### config.mk
export PLATFORM = asap7
export DESIGN_NAME = adc_scan_ctrl
export DESIGN_NICKNAME = d
export VERILOG_FILES = /design/src/rtl/adc_scan_ctrl.sv
export SDC_FILE = /design/constraint.sdc
export NUM_CORES = 1
export LEC_CHECK = 0
export BUFFER_PORTS_ARGS = -buffer_cell BUFx2_ASAP7_75t_R
export CORE_ASPECT_RATIO = 1.5
export CORE_MARGIN = 1
export CORE_UTILIZATION = 25
export CORNER = WC
export DETAILED_ROUTE_END_ITERATION = 7
export MAX_ROUTING_LAYER = M5
export PLACE_DENSITY = 0.43
export SLEW_MARGIN = 10
export SYNTH_ARGS = -nofsm -noshare
export SYNTH_HDL_FRONTEND = slang
export SYNTH_SLANG_ARGS = --single-unit
### constraint.sdc
# times in ps, capacitances in fF
create_clock -name clk -period 830 [get_ports clk]
set_input_delay 83 -clock clk [delete_from_list [all_inputs] [get_ports clk]]
set_output_delay 83 -clock clk [all_outputs]
set_load 3 [all_outputs]
### src/rtl/adc_scan_ctrl.sv
// ============================================================================
// adc_scan_ctrl : multi-channel TLC2543 scan sequencer with per-channel averaging
// Rev 1.0 : initial release
// ============================================================================
`default_nettype none

module adc_scan_ctrl #(
  parameter int N_CH     = 8,
  parameter int AVG_LOG2 = 2,
  parameter int GAP      = 20,
  parameter int TIMEOUT  = 2000
) (
  input  logic        clk,
  input  logic        rst_n,
  input  logic        scan_en,
  output logic        adc_start,
  output logic [7:0]  adc_din,
  input  logic [11:0] adc_dout,
  input  logic        adc_done,
  output logic [11:0] ch_data,
  output logic [3:0]  ch_idx,
  output logic        ch_valid,
  output logic        scan_done,
  output logic        busy,
  output logic        err
);

  localparam int         N_FR    = N_CH * (1 << AVG_LOG2) + 1;
  localparam int         ACC_W   = 12 + AVG_LOG2;
  localparam int         TO_W    = $clog2(TIMEOUT + 2);
  localparam int         GAP_W   = $clog2(GAP + 1);
  localparam logic [7:0] SMASK   = 8'((1 << AVG_LOG2) - 1);
  localparam logic [7:0] LAST_FR = 8'(N_FR - 1);
  localparam logic [7:0] END_FR  = 8'(N_FR);

  typedef enum logic [2:0] {
    S_IDLE  = 3'd0,
    S_ISSUE = 3'd1,
    S_WAIT  = 3'd2,
    S_EMIT  = 3'd3,
    S_GAP   = 3'd4
  } state_t;

  state_t             state_q, state_d;
  logic [7:0]         frame_q, frame_d;
  logic [TO_W-1:0]    to_q, to_d;
  logic [GAP_W-1:0]   gap_q, gap_d;
  logic [ACC_W-1:0]   acc_q, acc_d;
  logic [7:0]         din_q, din_d;
  logic [11:0]        data_q, data_d;
  logic [3:0]         idx_q, idx_d;
  logic               err_q, err_d;
  logic               sdone_q, sdone_d;

  logic [7:0]         w_fm1;
  logic [7:0]         w_samp;
  logic [ACC_W-1:0]   w_acc_sum;

  // Last frame of the scan addresses the self-test input so the final real sample is flushed out.
  function automatic logic [7:0] cmd_byte(input logic [7:0] f);
    if (f == LAST_FR) return {4'hB, 2'b00, 1'b0, 1'b0};
    return {4'(f >> AVG_LOG2), 2'b00, 1'b0, 1'b0};
  endfunction

  // The result of the current frame belongs to the previous frame's channel.
  assign w_fm1     = frame_q - 8'd1;
  assign w_samp    = w_fm1 & SMASK;
  assign w_acc_sum = (w_samp == 8'd0) ? ACC_W'(adc_dout) : acc_q + ACC_W'(adc_dout);

  always_comb begin
    state_d = state_q;
    frame_d = frame_q;
    to_d    = '0;
    gap_d   = '0;
    acc_d   = acc_q;
    din_d   = din_q;
    data_d  = data_q;
    idx_d   = idx_q;
    err_d   = err_q;
    sdone_d = 1'b0;
    case (state_q)
      S_IDLE: begin
        // The scan_done cycle is not a start opportunity, giving a 2-cycle turnaround.
        if (scan_en && !sdone_q) begin
          state_d = S_ISSUE;
          frame_d = 8'd0;
          err_d   = 1'b0;
          din_d   = cmd_byte(8'd0);
        end
      end
      S_ISSUE: begin
        to_d    = TO_W'(1);
        state_d = S_WAIT;
      end
      S_WAIT: begin
        if (adc_done) begin
          frame_d = frame_q + 8'd1;
          state_d = S_GAP;
          if (frame_q != 8'd0) begin
            acc_d = w_acc_sum;
            if (w_samp == SMASK) begin
              data_d  = w_acc_sum[11+AVG_LOG2:AVG_LOG2];
              idx_d   = 4'(w_fm1 >> AVG_LOG2);
              state_d = S_EMIT;
            end
          end
        end else if (to_q == TO_W'(TIMEOUT)) begin
          err_d   = 1'b1;
          state_d = S_IDLE;
        end else begin
          to_d = to_q + TO_W'(1);
        end
      end
      S_EMIT: state_d = S_GAP;
      S_GAP: begin
        if (gap_q == GAP_W'(GAP - 1)) begin
          if (frame_q == END_FR) begin
            sdone_d = 1'b1;
            state_d = S_IDLE;
          end else begin
            state_d = S_ISSUE;
            din_d   = cmd_byte(frame_q);
          end
        end else begin
          gap_d = gap_q + GAP_W'(1);
        end
      end
      default: state_d = S_IDLE;
    endcase
  end

  always_ff @(posedge clk) begin
    if (!rst_n) begin
      state_q <= S_IDLE;
      frame_q <= '0;
      to_q    <= '0;
      gap_q   <= '0;
      acc_q   <= '0;
      din_q   <= '0;
      data_q  <= '0;
      idx_q   <= '0;
      err_q   <= 1'b0;
      sdone_q <= 1'b0;
    end else begin
      state_q <= state_d;
      frame_q <= frame_d;
      to_q    <= to_d;
      gap_q   <= gap_d;
      acc_q   <= acc_d;
      din_q   <= din_d;
      data_q  <= data_d;
      idx_q   <= idx_d;
      err_q   <= err_d;
      sdone_q <= sdone_d;
    end
  end

  assign adc_start = (state_q == S_ISSUE);
  assign ch_valid  = (state_q == S_EMIT);
  assign busy      = (state_q != S_IDLE);
  assign adc_din   = din_q;
  assign ch_data   = data_q;
  assign ch_idx    = idx_q;
  assign err       = err_q;
  assign scan_done = sdone_q;

endmodule

`default_nettype wire

**Word-level counts from Yosys, hierarchy flattened**

Index checks and enable logic that the tools add are counted.

- Add/subtract/negate cells: 5
- Eq/ne operators: 16
- Multiplexer cells: 29
- Reductions and logical operators: 16
- Bitwise operators: 2

Operator list:

| operator | count |
|---|---|
| two-way mux 8 bit | 6 |
| case mux 8 bit (2 select lines) | 2 |
| two-way mux 11 bit | 2 |
| case mux 11 bit (2 select lines) | 1 |
| two-way mux 3 bit | 6 |
| == test 8 x 6 -> 1 bit, second input constant | 2 |
| case mux 3 bit (5 select lines) | 1 |
| adder 14 x 12 -> 14 bit | 1 |
| two-way mux 14 bit | 1 |
| != test 2 bit, second input constant | 6 |
| AND reduction 3 bit | 4 |
| AND reduction 4 bit | 3 |
| adder 11 x 1 -> 11 bit, second input constant | 1 |
| == test 11 bit, second input constant | 1 |
| two-way mux 1 bit | 9 |
| adder 8 x 1 -> 8 bit, second input constant | 1 |
| logical NOT 8 bit | 1 |
| nonzero test 8 bit | 1 |
| == test 3 x 2 -> 1 bit, second input constant | 2 |
| subtractor 6 x 1 -> 6 bit, second input constant | 1 |
| adder 5 x 1 -> 5 bit, second input constant | 1 |
| == test 5 bit, second input constant | 1 |
| nonzero test 2 bit | 2 |
| == test 3 x 1 -> 1 bit, second input constant | 1 |
| 10 further kinds | 11 |

- Logic and storage cells: 78
- Output and inout bits: 29
- Input port bits: 16
- Bits in registers: 67

**Depth between registers and ports, before layout**

Gate-level depths: netlist of the first run.

- Word-level depth: 9
- Depth in mapped cells: 11
- Mapped depth without buffers: 10

**Least setup slack after synthesis of the first run**

No wires, ideal clock.

- Path kind: flip-flop to flip-flop
- Start: reg acc_q[0]
- End: reg data_q[8] (netlist: ch_data[8])
- Stages on the path, launching flop included: 12
- Period minus slack after synthesis: 541.2 ps
- Path slack: 288.8 ps
- Data arrival time: 533.0 ps
- Library setup time: 8.2 ps
- Cells stage by stage: DFFHQNx1 INVx1 AND2x2 FAx1 INVx1 MAJx2 AO221x1 AND2x2 AO32x1 OR4x1 OA211x2 BUFx3

- Cells in the longest elaborated chain, start to end: 2

Ends and longest elaborated chain:

| element | RTL line | source |
|---|---|---|
| start, declared | 48 | `logic [ACC_W-1:0] acc_q, acc_d;` |
| start signal, assigned | 138 | `acc_q <= '0;` |
| start signal, assigned | 149 | `acc_q <= acc_d;` |
| adder 14 x 12 -> 14 bit | 68 | `assign w_acc_sum = (w_samp == 8'd0) ? ACC_W'(adc_dout) : acc_q + ACC_W'(adc_dout);` |
| two-way mux 14 bit | 68 |  |
| end signal, assigned | 151 | `data_q <= data_d;` |
| end, declared | 50 | `logic [11:0] data_q, data_d;` |

Every way passes these cells.
A chain may end at the register's enable or synchronous reset.

**Worst setup path after layout of the first run**

- Start: reg frame_q[1]
- End: reg acc_q[10]

- Cells in the longest elaborated chain, start to end: 3

Ends and longest elaborated chain:

| element | RTL line | source |
|---|---|---|
| start, declared | 45 | `logic [7:0] frame_q, frame_d;` |
| start signal, assigned | 146 | `frame_q <= frame_d;` |
| subtractor 6 x 1 -> 6 bit | 66 | `assign w_fm1 = frame_q - 8'd1;` |
| logical NOT 8 bit | 68 |  |
| two-way mux 14 bit | 68 |  |

Several ways; a longest one is shown, not always the timed one.

==> results of run 1 <==
cells by family (layout without fill, tap and decap cells):
family                     Yosys count  in the layout  share of synthesized area (%)
buffers and inverters              108            118                           10.1
other                                1              4                         0.0688
AOI/OAI and AO/OA                  123            123                           22.5
xor gates and xnor gates            26             26                           6.63
and+or+nand+nor                    210            210                           30.8
adders and majority gates            4              4                          0.941
DFF                                 63             63                           28.9
registers in the layout, summed over array words and instances (netlist names):
signal / count
adc_din: 4
ch_data: 12
acc_q: 14
scan_done: 1
state_q: 3
frame_q: 8
err: 1
ch_idx: 4
gap_q: 5
to_q: 11
path summary, 6_finish.rpt:
| kind | startpoint | cells after the start | slack, ps | to |
|---|---|---|---|---|
| setup / recovery | frame_q[1] | 6 | 272 | acc_q[10] |
| hold / removal | adc_dout[0] | 3 | 52 | acc_q[0] |
| setup reg to reg | frame_q[1] | 6 | 272 | acc_q[10] |
| hold reg to reg | acc_q[1] | 1 | 92 | acc_q[1] |
cell type report:
type | count | area [um2] | share of cell area [%]
multi-input combinational | 363 | 38.7 | 55.6
timing repair buffer | 41 | 2.99 | 4.30
inverter | 61 | 2.70 | 3.88
clock buffer | 15 | 2.30 | 3.31
clock inverter | 1 | 0.117 | 0.168
sequential | 63 | 18.4 | 26.4
tap | 144 | 4.20 | 6.04
tie | 4 | 0.175 | 0.252
cell usage after synthesis, drive strengths merged, types with 3 or more instances:
cell	instances	share of area (%)
AO221	4	0.92
BUF	47	5.9
NOR2	15	2.1
OAI21	12	2.2
AND5	8	1.7
AND2	34	4.8
OA21	30	4.8
AO21	25	3.4
AOI211	3	0.83
AND3	41	5.7
OR4	12	1.9
OA211	22	4.0
AOI22	3	0.69
OR3	21	2.9
AO22	6	1.2
AO32	3	0.55
INV	61	4.2
XOR2	6	1.5
NAND2	43	5.9
AND4	21	3.4
DFFHQN	63	29
MAJ	3	0.62
OR2	11	1.5
XNOR2	20	5.1
AOI21	8	1.5
power groups by stage:
| stage | logic [W] | clock network [W] | registers (W) |
|---|---|---|---|
| floorplan | 0.0000156 | 0 | 0.0000755 |
| global placement | 0.0000188 | 0 | 0.0000758 |
| detailed placement | 0.0000188 | 0 | 0.0000758 |
| CTS | 0.0000189 | 0.0000731 | 0.0000729 |
| global route | 0.0000199 | 0.0000755 | 0.0000729 |
| finish | 0.0000188 | 0.0000716 | 0.0000729 |
layer usage:
metal	wire, um	vias up	track usage, %
M7	0	-	-
M6	0	0	-
M5	50	0	2.15
M4	64	39	1.51
M3	825	136	13.4
M2	552	2490	10.9
M1	-	1846	-
through the flow:
step / setup WS, ps / utilization (%) / cells
floorplan: 289 / - / 538
global placement: 280 / 26.6 / 676
detailed placement: 267 / 26.6 / 676
CTS: 263 / 27.6 / 692
global route: 244 / 27.6 / 692
finish: 272 / 27.6 / 692
critical path, cell delays in order, from the launching register on:
cell and delay [ps]:
DFFHQNx1 140, AND5x2 89, NAND2x1 37, NAND2x1 106
OR4x1 60, AO221x1 39, AND5x1 60
==> results.toml, run 1 <==
[pwr]
clockPowerShare_pct = 43.8
p_switching_w = 0.0000401
p_leak_nw = 925
p_seq_share_pct = 44.7
report.power.total_w = 0.000163
power.density_mw_per_mm2 = 2350
internal_power_w = 0.000122
irDropWorstVdd_uv = 969
p_sw_share_pct = 24.6
comb_power_share_pct = 11.5

[floorplanning]
initial_core_util_pct = 25.2
fp-row-count = 72
die-area_um2 = 323
die_h_um = 21.5
chipWidth_um = 15.0
io-pin-count = 45
placeableCoreArea_um2 = 252

[cells_and_area]
final_layout_size_suffix_gt1_share_pct = 35.0
final_cell_mix = "DFFHQNx1 (63), INVx1 (59), NAND2x1 (43)"
mostFrequentLayoutCell = "DFFHQNx1"
fin_area_um2 = 69.6
fillers = 1195
nets = 560
antenna_cells = 0
area_growth_pct = 9.45

[detailed_routing]
drc = 0
drtPass1Iterations = 4
via_per_inst = 6.52
via_count = 4511
ant_nets = 0
drt_iter0_markers = 86
detail_route.wl_per_cell_um = 2.16
finalWirelength_um = 1490

[sta]
setup_tns_ps = 0
rsz0062_at_grt = "false"
fin_crit_sh_pct = 67.3
maxSlewViolCount = 0
hold_violations = 0
fin_skew_ps = 7.34
fmax_mhz = 1790
period_minus_slack_ps = 558
finalSetupViolCount = 0
holdWs_ps = 52.4
tightestPinTransition_ps = 244
slew_headroom_pct = 23.6

[clock_tree]
clock-root-buffer = "BUFx4"
htreeDepth = 3
cts_buffers = 9
post_cts_resized = 0
cts_hold_buf = 0
clock_path_buffers = 2
postCtsSetupRepairBufs = 0
cts_tree = "done"
cts.sinks = 63
insertion_delay_ps = 95
clk_pin_slew_ps = 37

[synth]
yosys_warnings = 1
ys_seq_area_share_pct = 28.9
yosysUniqueCellTypes = 44
synth_cells = 535
ys.flop_type = "DFFHQNx1"
synth-seq-cells = 63
async_reset_ff_share_pct = 0
syn-cell-area_um2 = 63.6
syn-mean-instance-area_um2 = 0.119

[grt]
grt_max_degree = 34
grt_overflow = 0
grt_pass1_vias = 4487
grt_first_pass_wirelength_um = 2320
grt_usage_pct = 7.56

[worst_hold_path]
hold_class = "input pin to flip-flop"

[setup_path]
start_kind = "flip-flop"
path_class = "flip-flop to flip-flop"
cp_max_fo = 16
arrival_ps = 631
end_kind = "flip-flop"
cp.required_ps = 903

[place]
dp_hpwl_um = 1140
placed_area_um2 = 67.1
gp_congestion = 0.569
io_buffers = 40

[job]
drv_cap = 0

[outcome]
status = "complete, no violations"
(Power assumes the default switching activity.)
==> run 2: changes to the inputs <==
==> constraint.sdc (replaced) <==
# times in ps, capacitances in fF
create_clock -name clk -period 560 [get_ports clk]
set_input_delay 56 -clock clk [delete_from_list [all_inputs] [get_ports clk]]
set_output_delay 56 -clock clk [all_outputs]
set_load 3 [all_outputs]
==> results.toml, run 2 (synthesis results as in run 1) <==
[outcome]
status = "complete, no violations"

[place]
io_buffers = 40
dp_hpwl_um = 1190
gp_congestion = 0.597

[pwr]
p_leak_nw = 953
power.density_mw_per_mm2 = 3350
p_sw_share_pct = 25.2
irDropWorstVdd_uv = 993
p_switching_w = 0.0000598
report.power.total_w = 0.000237
clockPowerShare_pct = 42.6
p_seq_share_pct = 45.5
internal_power_w = 0.000176
comb_power_share_pct = 11.9

[worst_hold_path]
hold_class = "input pin to flip-flop"

[grt]
grt_pass1_vias = 4482
grt_max_degree = 26
grt_first_pass_wirelength_um = 2360
grt_usage_pct = 7.75
grt_overflow = 0

[floorplanning]
initial_core_util_pct = 25.2
io-pin-count = 45
die-area_um2 = 323
die_h_um = 21.5
placeableCoreArea_um2 = 252
chipWidth_um = 15.0
fp-row-count = 72

[sta]
tightestPinTransition_ps = 179
rsz0062_at_grt = "false"
maxSlewViolCount = 0
hold_violations = 0
period_minus_slack_ps = 541
fin_crit_sh_pct = 96.7
finalSetupViolCount = 0
fin_skew_ps = 7.08
slew_headroom_pct = 44.0
setup_tns_ps = 0
fmax_mhz = 1850

[clock_tree]
cts.sinks = 63
clock-root-buffer = "BUFx4"
cts_hold_buf = 0
clock_path_buffers = 2
htreeDepth = 3
cts_tree = "done"
cts_buffers = 9
clk_pin_slew_ps = 34
insertion_delay_ps = 95

[detailed_routing]
wl_m3_um = 834
via_per_inst = 6.64
detail_route.wl_per_cell_um = 2.18
finalWirelength_um = 1550
m4RoutedLength_um = 70
via_count = 4703
m2Wirelength_um = 580
ant_nets = 0
drc = 0
drtPass1Iterations = 4
drt_iter0_markers = 52
highest_layer = "M5"

[setup_path]
end_kind = "flip-flop"
path_class = "flip-flop to flip-flop"
cp_max_fo = 4
cp.required_ps = 651
start_kind = "flip-flop"
arrival_ps = 632

[cells_and_area]
utilization_pct = 28.0
antenna_cells = 0
mostFrequentLayoutCell = "DFFHQNx1"
final_layout_size_suffix_gt1_share_pct = 36.9
final_cell_mix = "DFFHQNx1 (63), INVx1 (59), BUFx2 (56)"
area_growth_pct = 11.2
nets = 576
largest_register_ffs = 14
largest-register = "acc_q"

[job]
drv_cap = 0
==> run 2: cell types whose count changed in the layout (fill, tap and decap cells not counted), sizes merged <==
cell / before / now
INV: 62 / 63
BUF: 56 / 71
==> run 2: cell type report <==
| type | instances | area (um2) |
|---|---|---|
| clock inverters | 2 | 0.175 |
| repair buffers | 57 | 4.24 |
| inverters | 61 | 2.70 |
| tie cells | 4 | 0.175 |
| fillers | 1202 | 181 |
| well taps | 144 | 4.20 |
| multi-input cells | 363 | 38.7 |
| clock buffers | 14 | 2.10 |
| flip-flops and latches | 63 | 18.4 |
==> run 2: final timing paths <==
check	from	to	slack, ps	cells past startpoint
setup / recovery	acc_q[0]	ch_data[8]	19	10
hold reg to reg	acc_q[1]	acc_q[1]	91	1
setup reg to reg	acc_q[0]	ch_data[8]	19	10
hold / removal	adc_dout[0]	acc_q[0]	27	3
==> run 2: critical path, stage by stage, from the launching register on <==
cell,delay (ps)
DFFHQNx1,85
INVx1,27
AND2x2,41
FAx1,42
INVx1,27
MAJx2,49
AO221x1,57
AND2x2,42
AO32x1,54
OR4x1,59
OA211x2,54
==> run 2: timing repair <==
action	CTS	global route
setup endpoints to repair	0	1
setup buffers	0	1
hold endpoints to repair	0	0
gates resized for setup	0	0
==> run 2: through the flow <==
| step | cells | instance area, um2 | hold WS, ps | setup WS (ps) |
|---|---|---|---|---|
| floorplan | 538 | 63.7 | 88.0 | 18.8 |
| global placement | 691 | 68.3 | 90.7 | 25.1 |
| detailed placement | 691 | 68.3 | 91.1 | 20.8 |
| CTS | 707 | 70.6 | 20.7 | 14.9 |
| global route | 708 | 70.7 | 18.4 | 3.07 |
| finish | 708 | 70.7 | 27.4 | 18.7 |
==> run 2: per-layer routing <==
| layer | GRT usage, % | vias to the layer above |
|---|---|---|
| M7 | - | - |
| M6 | - | 0 |
| M5 | 2.38 | 0 |
| M4 | 1.46 | 48 |
| M3 | 13.3 | 172 |
| M2 | 11.6 | 2603 |
| M1 | - | 1880 |
==> run 2: power by group through the flow <==
stage | clock (W) | combinational (W) | sequential (W)
3_3_place_gp | 0 | 0.0000284 | 0.000112
4_1_cts | 0.000103 | 0.0000285 | 0.000108
5_1_grt | 0.000106 | 0.0000300 | 0.000108
6_report | 0.000101 | 0.0000282 | 0.000108
2_1_floorplan | 0 | 0.0000228 | 0.000112
3_5_place_dp | 0 | 0.0000284 | 0.000112
==> run 3: changes to the inputs <==
--- a/config.mk
+++ b/config.mk
@@ -6,13 +6,16 @@
 export NUM_CORES = 1
 export LEC_CHECK = 0
 export BUFFER_PORTS_ARGS = -buffer_cell BUFx2_ASAP7_75t_R
+export CELL_PAD_IN_SITES_DETAIL_PLACEMENT = 1
+export CELL_PAD_IN_SITES_GLOBAL_PLACEMENT = 1
 export CORE_ASPECT_RATIO = 1.5
 export CORE_MARGIN = 1
 export CORE_UTILIZATION = 25
 export CORNER = WC
 export DETAILED_ROUTE_END_ITERATION = 7
+export HOLD_SLACK_MARGIN = 12.0
 export MAX_ROUTING_LAYER = M5
-export PLACE_DENSITY = 0.43
+export PLACE_DENSITY = 0.51
 export SLEW_MARGIN = 10
 export SYNTH_ARGS = -nofsm -noshare
 export SYNTH_HDL_FRONTEND = slang
==> results.toml, run 3 (synthesis results as in run 1) <==
[clock_tree]
cts_buffers = 9
postCtsSetupRepairBufs = 0
insertion_delay_ps = 95
post_cts_resized = 0
cts_tree = "done"
clock-root-buffer = "BUFx4"
htreeDepth = 3
clock_path_buffers = 2
cts_hold_buf = 0
cts.sinks = 63
clk_pin_slew_ps = 38

[grt]
grt_max_degree = 32
grt_overflow = 0
grt_pass1_vias = 4702
grt_usage_pct = 8.02
grt_first_pass_wirelength_um = 2460

[floorplanning]
io-pin-count = 45
initial_core_util_pct = 25.2
placeableCoreArea_um2 = 252
chipWidth_um = 15.0
die-area_um2 = 323
fp-row-count = 72
die_h_um = 21.5

[pwr]
p_switching_w = 0.0000607
p_seq_share_pct = 46.9
comb_power_share_pct = 12.4
irDropWorstVdd_uv = 1060
power.density_mw_per_mm2 = 3260
p_sw_share_pct = 26.4
internal_power_w = 0.000168
clockPowerShare_pct = 40.8
p_leak_nw = 952

[cells_and_area]
largest-register = "acc_q"
antenna_cells = 0
fin_cells = 707
mostFrequentLayoutCell = "DFFHQNx1"
final_layout_size_suffix_gt1_share_pct = 36.8
largest_register_ffs = 14
fillers = 1376
final_cell_mix = "DFFHQNx1 (63), INVx1 (59), BUFx2 (53)"
area_growth_pct = 10.9
nets = 575

[detailed_routing]
drc = 0
drt_iter0_markers = 86
ant_nets = 0
detail_route.wl_per_cell_um = 2.27
drtPass1Iterations = 3
via_per_inst = 6.55
via_count = 4630
finalWirelength_um = 1600

[sta]
fin_ws_ps = 14.6
tightestPinTransition_ps = 186
rsz0062_at_grt = "false"
fmax_mhz = 1830
hold_violations = 0
setup_tns_ps = 0
fin_skew_ps = 7.62
fin_crit_sh_pct = 97.4
slew_headroom_pct = 42.0
finalSetupViolCount = 0
maxSlewViolCount = 0
period_minus_slack_ps = 545

[setup_path]
cpLargestDelayFamily = "compound AO/OA/AOI/OAI gates"
cp_max_fo = 4
timing.critical_path.buf_inv = 2
start_kind = "flip-flop"
cp.required_ps = 652
end_kind = "flip-flop"
slowest_delay_ps = 86
cp_cell_sequence = "INVx1 > AND2x2 > FAx1 > INVx1 > MAJx2 > AO221x1 > AND2x2 > AO32x1 > OR4x1 > OA211x2"
path_class = "flip-flop to flip-flop"
arrival_ps = 637
r2r_slack_ps = 15
crit_slowest_cell = "DFFHQNx1"

[place]
gp_congestion = 0.552
preCtsSetupSlack_ps = 20.7
dp_hpwl_um = 1240
io_buffers = 40
numPlacedInstances = 691

[worst_hold_path]
hold_class = "input pin to flip-flop"

[outcome]
status = "complete, no violations"

[job]
drv_cap = 0
==> run 3: cell types whose count changed in the layout (fill, tap and decap cells not counted) <==
| cell | change |
|---|---|
| BUFx5 | +1 |
| BUFx6f | +1 |
| BUFx10 | +1 |
| BUFx2 | -3 |
| BUFx24 | -1 |
| INVx5 | +1 |
| INVx3 | -1 |
==> run 3: path summary, 6_finish.rpt <==
check	depth (start not counted)	start	endpoint
max	10	acc_q[0]	ch_data[8]
min	3	adc_dout[0]	acc_q[0]
max reg2reg	10	acc_q[0]	ch_data[8]
min reg2reg	1	acc_q[1]	acc_q[1]
==> run 3: cell type report <==
class / instances / area [um2] / share of cell area, %
multi-input combinational: 363 / 38.7 / 54.9
sequential: 63 / 18.4 / 26.1
timing repair buffer: 56 / 4.29 / 6.08
tap: 144 / 4.20 / 5.96
inverter: 61 / 2.70 / 3.83
clock buffer: 14 / 1.87 / 2.65
clock inverter: 2 / 0.204 / 0.289
tie: 4 / 0.175 / 0.248
==> run 3: power by group through the flow <==
stage               sequential, W  combinational [W]  clock [W]
floorplan                0.000112          0.0000228          0
global placement         0.000112          0.0000286          0
detailed placement       0.000112          0.0000287          0
CTS                      0.000108          0.0000288  0.0000956
global route             0.000108          0.0000302  0.0000996
finish                   0.000108          0.0000284  0.0000937
==> run 3: metal layers <==
layer / part of all wire, % / track usage (%) / routed length, um / up-vias
M1: - / - / - / 1877
M2: 37 / 11.5 / 589 / 2570
M3: 56 / 14.5 / 902 / 144
M4: 3.8 / 1.35 / 61 / 39
M5: 3.1 / 2.23 / 50 / 0
M6: 0 / - / 0 / 0
M7: 0 / - / 0 / -
==> run 3: worst min-delay path: stages <==
cell	delay (ps)
BUFx2	28
AO22x1	34
AND2x2	28
==> run 3: through the flow <==
| stage | total power (W) | instance area, um2 | hold WS [ps] | utilization, % |
|---|---|---|---|---|
| floorplan | 0.000135 | 63.7 | 88.0 | - |
| global placement | 0.000141 | 68.4 | 90.8 | 27.2 |
| detailed placement | 0.000141 | 68.4 | 91.5 | 27.2 |
| CTS | 0.000232 | 70.5 | 20.9 | 28.0 |
| global route | 0.000237 | 70.5 | 18.2 | 28.0 |
| finish | 0.000230 | 70.5 | 26.4 | 28.0 |
